[config.mk]
export PLATFORM = ihp-sg13g2
export DESIGN_NAME = sd_bus_arb
export DESIGN_NICKNAME = d
export VERILOG_FILES = /design/src/rtl/sd_bus_arb.sv
export SDC_FILE = /design/constraint.sdc
export NUM_CORES = 1
export LEC_CHECK = 0
export BUFFER_PORTS_ARGS = -buffer_cell sg13g2_buf_2
export CORE_MARGIN = 24
export CORE_UTILIZATION = 40
export DETAILED_ROUTE_END_ITERATION = 16
export PLACE_DENSITY = 0.65
export SLEW_MARGIN = 10
export SYNTH_ARGS = -nofsm -noshare
export SYNTH_HDL_FRONTEND = slang
export SYNTH_SLANG_ARGS = --single-unit
[constraint.sdc]
create_clock -name clk -period 1.08 [get_ports clk]
set_input_delay 0.108 -clock clk [delete_from_list [all_inputs] [get_ports clk]]
set_output_delay 0.108 -clock clk [all_outputs]
set_load 0.01 [all_outputs]
[src/rtl/sd_bus_arb.sv]
// Arbiter for the shared SPI-mode SD bus: initialisation lock-out, read/write round-robin,
// enforced idle gap between grants and a watchdog that revokes overrunning read/write grants.
module sd_bus_arb #(
  parameter int TIMEOUT  = 65535,
  parameter int IDLE_GAP = 8
) (
  input  logic clk,
  input  logic rst_n,
  input  logic init_req,
  input  logic init_done,
  output logic init_gnt,
  input  logic rd_req,
  input  logic wr_req,
  input  logic rd_done,
  input  logic wr_done,
  output logic rd_gnt,
  output logic wr_gnt,
  input  logic init_cs_n,
  input  logic init_sclk,
  input  logic init_mosi,
  input  logic rd_cs_n,
  input  logic rd_sclk,
  input  logic rd_mosi,
  input  logic wr_cs_n,
  input  logic wr_sclk,
  input  logic wr_mosi,
  output logic sd_cs_n,
  output logic sd_clk,
  output logic sd_mosi,
  output logic init_ok,
  output logic busy,
  output logic timeout_err
);

  localparam int WD_W  = $clog2(TIMEOUT) + 1;
  localparam int GAP_W = $clog2(IDLE_GAP) + 1;
  localparam logic [WD_W-1:0]  WD_LAST  = WD_W'(TIMEOUT - 1);
  localparam logic [GAP_W-1:0] GAP_LAST = GAP_W'(IDLE_GAP - 1);

  typedef enum logic [2:0] {S_INIT, S_IDLE, S_RD, S_WR, S_GAP} state_e;

  state_e            state_q, state_d;
  logic [WD_W-1:0]   wd_q, wd_d;
  logic [GAP_W-1:0]  gap_q, gap_d;
  logic              init_ok_q, init_ok_d;
  logic              last_rd_q, last_rd_d;
  logic              init_pend_q, init_pend_d;
  logic              to_q, to_d;

  always_ff @(posedge clk or negedge rst_n) begin
    if (!rst_n) begin
      state_q     <= S_INIT;
      wd_q        <= '0;
      gap_q       <= '0;
      init_ok_q   <= 1'b0;
      last_rd_q   <= 1'b0;
      init_pend_q <= 1'b0;
      to_q        <= 1'b0;
    end else begin
      state_q     <= state_d;
      wd_q        <= wd_d;
      gap_q       <= gap_d;
      init_ok_q   <= init_ok_d;
      last_rd_q   <= last_rd_d;
      init_pend_q <= init_pend_d;
      to_q        <= to_d;
    end
  end

  // Counters fall back to zero whenever their state is not active, so every grant or gap starts clean.
  always_comb begin
    state_d     = state_q;
    wd_d        = '0;
    gap_d       = '0;
    init_ok_d   = init_ok_q;
    last_rd_d   = last_rd_q;
    init_pend_d = init_pend_q | init_req;
    to_d        = 1'b0;
    case (state_q)
      S_INIT: begin
        init_pend_d = 1'b0;
        if (init_done) begin
          init_ok_d = 1'b1;
          state_d   = S_GAP;
        end
      end
      S_IDLE: begin
        if (init_req || init_pend_q) begin
          init_ok_d   = 1'b0;
          init_pend_d = 1'b0;
          state_d     = S_INIT;
        end else if (rd_req && (!wr_req || !last_rd_q)) begin
          state_d = S_RD;
        end else if (wr_req) begin
          state_d = S_WR;
        end
      end
      S_RD: begin
        if (rd_done) begin
          last_rd_d = 1'b1;
          state_d   = S_GAP;
        end else if (wd_q == WD_LAST) begin
          to_d      = 1'b1;
          last_rd_d = 1'b1;
          state_d   = S_GAP;
        end else begin
          wd_d = wd_q + WD_W'(1);
        end
      end
      S_WR: begin
        if (wr_done) begin
          last_rd_d = 1'b0;
          state_d   = S_GAP;
        end else if (wd_q == WD_LAST) begin
          to_d      = 1'b1;
          last_rd_d = 1'b0;
          state_d   = S_GAP;
        end else begin
          wd_d = wd_q + WD_W'(1);
        end
      end
      S_GAP: begin
        if (gap_q == GAP_LAST) begin
          state_d = S_IDLE;
        end else begin
          gap_d = gap_q + GAP_W'(1);
        end
      end
      default: state_d = S_INIT;
    endcase
  end

  assign init_gnt    = (state_q == S_INIT);
  assign rd_gnt      = (state_q == S_RD);
  assign wr_gnt      = (state_q == S_WR);
  assign busy        = (state_q != S_IDLE);
  assign init_ok     = init_ok_q;
  assign timeout_err = to_q;

  // Without an owner the card sees a deselected, quiet bus.
  always_comb begin
    sd_cs_n = 1'b1;
    sd_clk  = 1'b0;
    sd_mosi = 1'b1;
    case (state_q)
      S_INIT: begin
        sd_cs_n = init_cs_n;
        sd_clk  = init_sclk;
        sd_mosi = init_mosi;
      end
      S_RD: begin
        sd_cs_n = rd_cs_n;
        sd_clk  = rd_sclk;
        sd_mosi = rd_mosi;
      end
      S_WR: begin
        sd_cs_n = wr_cs_n;
        sd_clk  = wr_sclk;
        sd_mosi = wr_mosi;
      end
      default: ;
    endcase
  end

endmodule

==> Word-level counts from Yosys, hierarchy flattened <==
Index checks and enable logic that the tools add are counted.
{ "op_classes": {"mux": 32, "bitwise_logic": 1, "eq_ne": 13, "n_reduce_logical": 11, "add_sub_neg": 2} }
{ "op_table": {"columns": ["op", "count"], "rows": [
  ["17-bit 2-to-1 mux", 3],
  ["17-bit one-hot mux with 2 select lines", 1],
  ["3-bit 2-to-1 mux", 8],
  ["17-bit by 1-bit adder with 17-bit output (second input constant)", 1],
  ["17-bit by 16-bit == test with 1-bit output (second input constant)", 1],
  ["3-bit one-hot mux with 5 select lines", 1],
  ["1-bit 2-to-1 mux", 10],
  ["1-bit one-hot mux with 3 select lines", 3],
  ["3-bit AND reduction", 3],
  ["4-bit 2-to-1 mux", 2],
  ["1-bit one-hot mux with 2 select lines", 4],
  ["3-bit by 2-bit == test with 1-bit output (second input constant)", 2],
  ["2-bit != test (second input constant)", 3],
  ["3-bit by 2-bit != test with 1-bit output (second input constant)", 2],
  ["4-bit by 1-bit adder with 4-bit output (second input constant)", 1],
  ["4-bit by 3-bit == test with 1-bit output (second input constant)", 1],
  ["4-bit != test (second input constant)", 1],
  ["2-bit nonzero test", 2],
  ["3-bit by 1-bit == test with 1-bit output (second input constant)", 1],
  ["3-bit == test (second input constant)", 1],
  ["3-bit zero test", 1],
  ["3-bit by 1-bit != test with 1-bit output (second input constant)", 1],
  ["1-bit zero test", 2],
  ["1-bit logical OR", 2],
  ["other kinds (2)", 2]
]} }
{ "totals": {"elab_cells": 66, "inputBits": 17, "out_inout_bits": 9, "regBits": 28} }

==> Depth between registers and ports, before layout <==
Gate-level depths: netlist of run 1.
{ "depth": {"ltp_word": 6, "depth_mapped": 7, "mapped_depth_nobuf": 5} }

==> Least setup slack after synthesis of run 1 <==
No wires, ideal clock.
{ "synth_timing": {"kind": "reg-to-reg", "startpoint": "register wd_q[8]", "endpoint": "register wd_q[8]", "setup_slack_ns": -0.036, "path_stages_with_launch": 8, "setup_ns": 0.120, "required_ns": 0.960, "arrival_ns": 0.996, "synth_period_minus_slack_ns": 1.116, "n_path_buf": 2, "path_cell_list": "dfrbpq_1 -> and4_2 -> and4_1 -> nand3_1 -> nand2b_2 -> buf_8 -> buf_16 -> nor2_2"} }
{ "synth_via": {"elab_chain_cells": 4, "word_cells_on_any_way": 6, "cone_classes": "add/sub: 1; eq/ne: 1; mux: 4"} }
{ "synth_lines": {"columns": ["item", "line_no", "text"], "rows": [
  ["start, declared", "43", "logic [WD_W-1:0] wd_q, wd_d;"],
  ["start signal, assigned", "61", "wd_q <= wd_d;"],
  ["17-bit by 1-bit adder with 17-bit output or 17-bit by 16-bit == test with 1-bit output (tied branches)", null, null],
  ["17-bit 2-to-1 mux *", "102, 114", null],
  ["17-bit 2-to-1 mux, on equally long branches", "111, 99", null],
  ["17-bit one-hot mux with 2 select lines *", "79", "case (state_q)"],
  ["named net wd_d[8]", "43", null]
]} }
Mark *: on every way through the listed nets, which the timed path passes. The rest lies on a longest branch.
A chain may end at the register's enable or synchronous reset.

==> Worst setup path in the final report of run 1 <==
{ "layout_timing": {"startpoint": "register wd_q[1]", "endpoint": "register wd_q[15]"} }
Same word-level chain as after synthesis.

==> results_dict.tcl, run 1 <==
set metrics [dict create \
    status "finished, violations left" \
    violations "setup timing" \
    synth_top_cell_by_area "dfrbpq_1" \
    busiest_layer "Metal2" \
    clkLatencyLatePin_ns 0.20 \
    period_needed_ns 1.11 \
    synth.area.top_cells "dfrbpq_1 (51%), xor2_1 (6.5%), nor2_1 (5.7%), nand2_1 (4.6%), nor2_2 (4.5%)" \
    synth.cell_area_um2 2670 \
    num-nets-final 236 \
    stdcell_count 217 \
    routabilityCongestion 0.472 \
    wirelength_um 5040 \
    slew_violations 0 \
    synth_nets 169 \
    synth_top_area_share 0.514 \
    cts_buffer_depth 2 \
    period_share 1.02 \
    ir_drop_v 0.00659 \
    pre_cts_slack_ns -0.0405 \
    grt_pass1_wl_um 7870 \
    avgSynthCellArea_um2 17.6 \
    htreeDepth 2 \
    critPathBufInv 1 \
    chipHeight_um 130 \
    metal2_usage 0.111 \
    finalClockSkew_ns 0.00743 \
    io_pins 26 \
    ys_types 26 \
    fanout_violations 0 \
    power_density_nw_per_um2 770 \
    reg2reg_slack_ns -0.03 \
    slew_headroom 0.920 \
    total_power_mw 2.54 \
    drt_pre_antenna_iters 4 \
    clock.fmax_mhz 904 \
    drive_gt1_frac 0.295 \
    crit_chain "nand4_1, nor2_2, buf_8, nand4_1, xor2_1, nor2_2" \
    synthToLayoutAreaGrowth_pct 23.9 \
    portBuffers 25 \
    die_area_um2 16800 \
    critPathLaunchType "flop" \
    mostFrequentLayoutCells "buf_1 (32), buf_2 (27), dfrbpq_1 (23)" \
    gr-usage-metal3 0.0563 \
    end_kind "flop" \
    post_drt_wl_per_cell_um 23.2 \
    crit_family "simple AND/OR/NAND/NOR gates" \
    ys_ff_latch 28 \
    worstMarginPinSlew_ns 0.200 \
    drc 0 \
    worstPathMaxFanout 8 \
    fill_cells 362 \
    clock_sinks 28 \
    arrival_ns 1.19 \
    cts_root_buffer "buf_4" \
    cts_tree "done" \
    antenna_cells 0 \
    viasPerCell 5.80 \
    leakage_nw 193 \
    ys_seq_area_frac 0.514 \
    maxCapViolCount 0 \
    vias 1259 \
    antenna_found_initial 0 \
    grt_overflow 0 \
    cpPeakStageDelay_ns 0.21 \
    die_w_um 130 \
    crit_type "flop to flop" \
    initialDrtViolationCount 61 \
    hp-class "input pin to flop" \
    ys_warn_count 1 \
    core_um2 6170 \
    setup_tns_ns -0.0559 \
    hold_slack_ns 0.0842 \
    critPathRequiredTime_ns 1.16 \
    grt_pass1_vias 1278 \
    syn_inst 152 \
    setup-violations-final 5 \
    fin_util 0.536 \
    cts_made_buffers 5 \
    finalInstanceArea_um2 3310 \
    dp.cells 200 \
    finalHoldViolCount 0 \
    grt_max_degree 9 \
    rows 20 \
    place_area_um2 3060 \
    hpwl_um 3920 \
    start_util 0.433 \
    final_common_cell "buf_1" \
    cts.reportedPaths.clkPinSlew_ns 0.05 \
    worst_slack_ns -0.0262 \
    rsz0062_at_grt "true" \
    crit_path_top_delay_cell "nand4_1" \
    grt_util_metal4 0 \
    final_antenna_net_count 0 \
    track_usage 0.0402 \
    n_tap_cell 0 \
]
==> cell usage after synthesis <==
cell      number
mux2_1         4
and2_1         3
nor2b_1        2
nor2_1        21
and4_1         2
buf_1          3
nor3_1         4
inv_1          4
nand2b_2       1
xor2_1        12
o21ai_1        3
a21o_1         2
a22oi_1        1
nor2_2        11
buf_8          1
nand3b_1       2
nor4_1         1
xnor2_1        6
nand3_1        9
dfrbpq_1      28
and3_1         1
nand2_1       17
buf_16         1
a21oi_1        6
nand4_1        6
and4_2         1
==> timing repair <==
item                                   4_1_cts  5_1_grt
gates resized for setup                      4       12
hold buffers                                 0        0
endpoints found under the hold margin        0        0
pin swaps                                    4       14
setup buffers                                6        6
setup endpoints to repair                   16       25
==> cell families (layout without fill, tap and decap cells) <==
| logic type | Yosys count | after routing | share of synthesized area |
|---|---|---|---|
| AOI/OAI and AO/OA | 12 | 12 | 0.0442 |
| xor gates and xnor gates | 18 | 18 | 0.0979 |
| buffers and inverters | 9 | 74 | 0.0421 |
| DFF | 28 | 28 | 0.514 |
| muxes | 4 | 4 | 0.0272 |
| and+or+nand+nor | 81 | 81 | 0.275 |
==> flip-flops by register name (all words and copies together), names as in the netlist <==
signal / cells
gap_q: 4
init_ok: 1
init_pend_q: 1
last_rd_q: 1
state_q: 3
timeout_err: 1
wd_q: 17
==> layer usage <==
layer | wire length, um | up-vias
Metal2 | 3040 | 563
Metal1 | - | 670
Metal3 | 1900 | 26
Metal5 | 0 | -
Metal4 | 102 | 0
==> cell type report <==
cell class                 count  area [um^2]  area share
sequential                    28         1380       0.418
inverter                       4         21.8     0.00659
multi-input combinational    115         1220       0.369
clock buffer                   5         72.6      0.0220
timing repair buffer          65          610       0.184
==> path summary, 6_finish.rpt <==
path,depth (start not counted),start,end
worst max-delay path,6,wd_q[1],wd_q[15]
worst min register to register,1,gap_q[3],gap_q[3]
worst max register to register,6,wd_q[1],wd_q[15]
worst min-delay path,3,init_done,init_ok
max in group asynchronous,2,rst_n,wd_q[12]
min in group asynchronous,1,rst_n,wd_q[16]
==> worst reg2reg max path: cells and delay by family, from the launching register on <==
| family | cells | stage delay (ns) |
|---|---|---|
| XOR/XNOR | 1 | 0.14 |
| AND/OR/NAND/NOR | 4 | 0.54 |
| flip-flops | 1 | 0.20 |
| buffers and inverters | 1 | 0.11 |
==> where the power goes <==
group          internal (mW)  total [mW]  switching, mW
Sequential              1.54        1.61         0.0670
Clock                  0.171       0.380          0.209
Combinational          0.252       0.554          0.302
Power figures use the tool's default switching activity.
==> run 2: changes to the inputs <==
--- a/config.mk
+++ b/config.mk
@@ -7,9 +7,10 @@
 export LEC_CHECK = 0
 export BUFFER_PORTS_ARGS = -buffer_cell sg13g2_buf_2
 export CORE_MARGIN = 24
-export CORE_UTILIZATION = 40
+export CORE_UTILIZATION = 50
 export DETAILED_ROUTE_END_ITERATION = 16
-export PLACE_DENSITY = 0.65
+export PLACE_DENSITY = 0.78
+export SKIP_CTS_REPAIR_TIMING = 1
 export SLEW_MARGIN = 10
 export SYNTH_ARGS = -nofsm -noshare
 export SYNTH_HDL_FRONTEND = slang
==> run 2 against run 1 <==
  * The run now ends clean
  * Clock skew decreased by 0.0061 ns
  * Clock-buffer cell count unchanged
  * Worst setup slack improved by 0.028 ns
  * Maximum frequency increased by 2.6%
  * Power increased by 0.47%
  * Non-clock buffer count decreased by 7
  * Die area decreased by 13%
  * Hold slack improved by 0.015 ns
  * Sequential share of layout area increased by 0.52 points
  * Sequential power about the same
  * First-iteration DRC count decreased by 4.9%
  * Utilization increased by 12 points
==> results_dict.tcl, run 2 (synthesis gave the netlist of run 1 again) <==
set metrics [dict create \
    critPathRequiredTime_ns 1.16 \
    status "completed" \
    finalInstanceArea_um2 3260 \
    track_usage 0.0430 \
    hold_slack_ns 0.0987 \
    drc 0 \
    place_area_um2 3040 \
    mostFrequentLayoutCells "buf_2 (28), dfrbpq_1 (25), buf_1 (24)" \
    final_common_cell "buf_2" \
    worst_slack_ns 0.00184 \
    vias 1229 \
    setup-violations-final 0 \
    final_antenna_net_count 0 \
    routabilityCongestion 0.481 \
    clkLatencyLatePin_ns 0.19 \
    hpwl_um 3530 \
    crit_chain "nand4_1, nor4_2, nand3_1, nand2b_2, buf_2, a21oi_2" \
    crit_path_top_delay_cell "dfrbpq_1" \
    die_area_um2 14700 \
    reg_top3 "wd_q: 17 flops, gap_q: 4 flops, state_q: 3 flops" \
    post_drt_wl_per_cell_um 22.4 \
    clock_sinks 28 \
    finalHoldViolCount 0 \
    dr_wl_metal4_um 149 \
    start_util 0.538 \
    r2r_cells 6 \
    top_register "wd_q" \
    ir_drop_v 0.00436 \
    worstMarginPinSlew_ns 0.245 \
    arrival_ns 1.15 \
    hp-start "init_done" \
    fill_cells 252 \
    reg2reg_slack_ns 0.002 \
    hold_end "init_ok" \
    setup_tns_ns 0 \
    leakage_nw 123 \
    grt_overflow 0 \
    crit_type "flop to flop" \
    largest_reg_flops 17 \
    grt_pass1_vias 1238 \
    synthToLayoutAreaGrowth_pct 22.0 \
    r2r_end "state_q[1]" \
    wirelength_um 4710 \
    io_pins 26 \
    htreeDepth 2 \
    core_um2 4960 \
    min_path_cells 3 \
    fanout_violations 0 \
    total_power_mw 2.56 \
    num-nets-final 229 \
    slew_headroom 0.902 \
    cts_tree "done" \
    cpPeakStageDelay_ns 0.20 \
    drt_pre_antenna_iters 4 \
    power_density_nw_per_um2 785 \
    cts.reportedPaths.clkPinSlew_ns 0.05 \
    pre_cts_slack_ns -0.0300 \
    wl_metal3_um 1860 \
    period_needed_ns 1.08 \
    antenna_cells 0 \
    grt_max_degree 9 \
    viasPerCell 5.85 \
    rows 18 \
    critPathLaunchType "flop" \
    clock.fmax_mhz 928 \
    portBuffers 25 \
    maxCapViolCount 0 \
    wl_metal2_um 2700 \
    grt_pass1_wl_um 7130 \
    worstPathMaxFanout 7 \
    drive_gt1_frac 0.300 \
    end_kind "flop" \
    cts_root_buffer "buf_4" \
    stdcell_count 210 \
    slew_violations 0 \
    rsz0062_at_grt "true" \
    cts_buffer_depth 2 \
    n_tap_cell 0 \
    routed.top_layer "Metal4" \
    hp-class "input pin to flop" \
    fin_util 0.656 \
    r2r-start "wd_q[4]" \
    die_w_um 121 \
    antenna_found_initial 0 \
    dp.cells 200 \
    finalClockSkew_ns 0.00130 \
    chipHeight_um 121 \
    period_share 0.998 \
    initialDrtViolationCount 58 \
    cts_made_buffers 5 \
]
[run 2: changes by cell type in the layout (fill, tap and decap cells not counted), moves of 2 or more]
cell      change
buf_1         -8
dfrbpq_1      +2
dfrbpq_2      -2
nor2_1        +3
nor2_2        -3
[run 2: worst max-delay path by stage]
stage,start,endpoint,slack (ns),depth (start not counted)
after detailed placement,wd_q[6],wd_q[1],-0.03,6
after CTS,wd_q[6],wd_q[1],-0.04,6
after global routing,wd_q[4],state_q[1],-0.04,6
after global placement,wd_q[7],wd_q[2],0.03,6
after floorplan,wd_q[0],wd_q[11],0.003,5
final,wd_q[4],state_q[1],0.002,6
[run 2: area by class of cell]
cell class                 instances  area (um^2)  share of cell area
clock buffer                       5         72.6              0.0223
timing repair buffer              58          561               0.172
inverter                           4         21.8             0.00669
sequential                        28         1380               0.423
multi-input combinational        115         1220               0.376
[run 2: power by group]
group | switching (mW) | total, mW | internal [mW]
sequential | 0.0569 | 1.60 | 1.54
clock | 0.204 | 0.376 | 0.171
combinational | 0.302 | 0.582 | 0.280
[run 2: routing by layer]
layer   global-route usage  up-vias
Metal5                   0        -
Metal3              0.0642       30
Metal1                   -      651
Metal2               0.114      548
Metal4                   0        0
[run 2: worst max-delay path, delay by kind of cell, from the launching register on]
kind / cells / cell delay (ns)
AO/OA/AOI/OAI: 1 / 0.05
buffers and inverters: 1 / 0.11
flip-flops: 1 / 0.20
AND/OR/NAND/NOR: 4 / 0.60
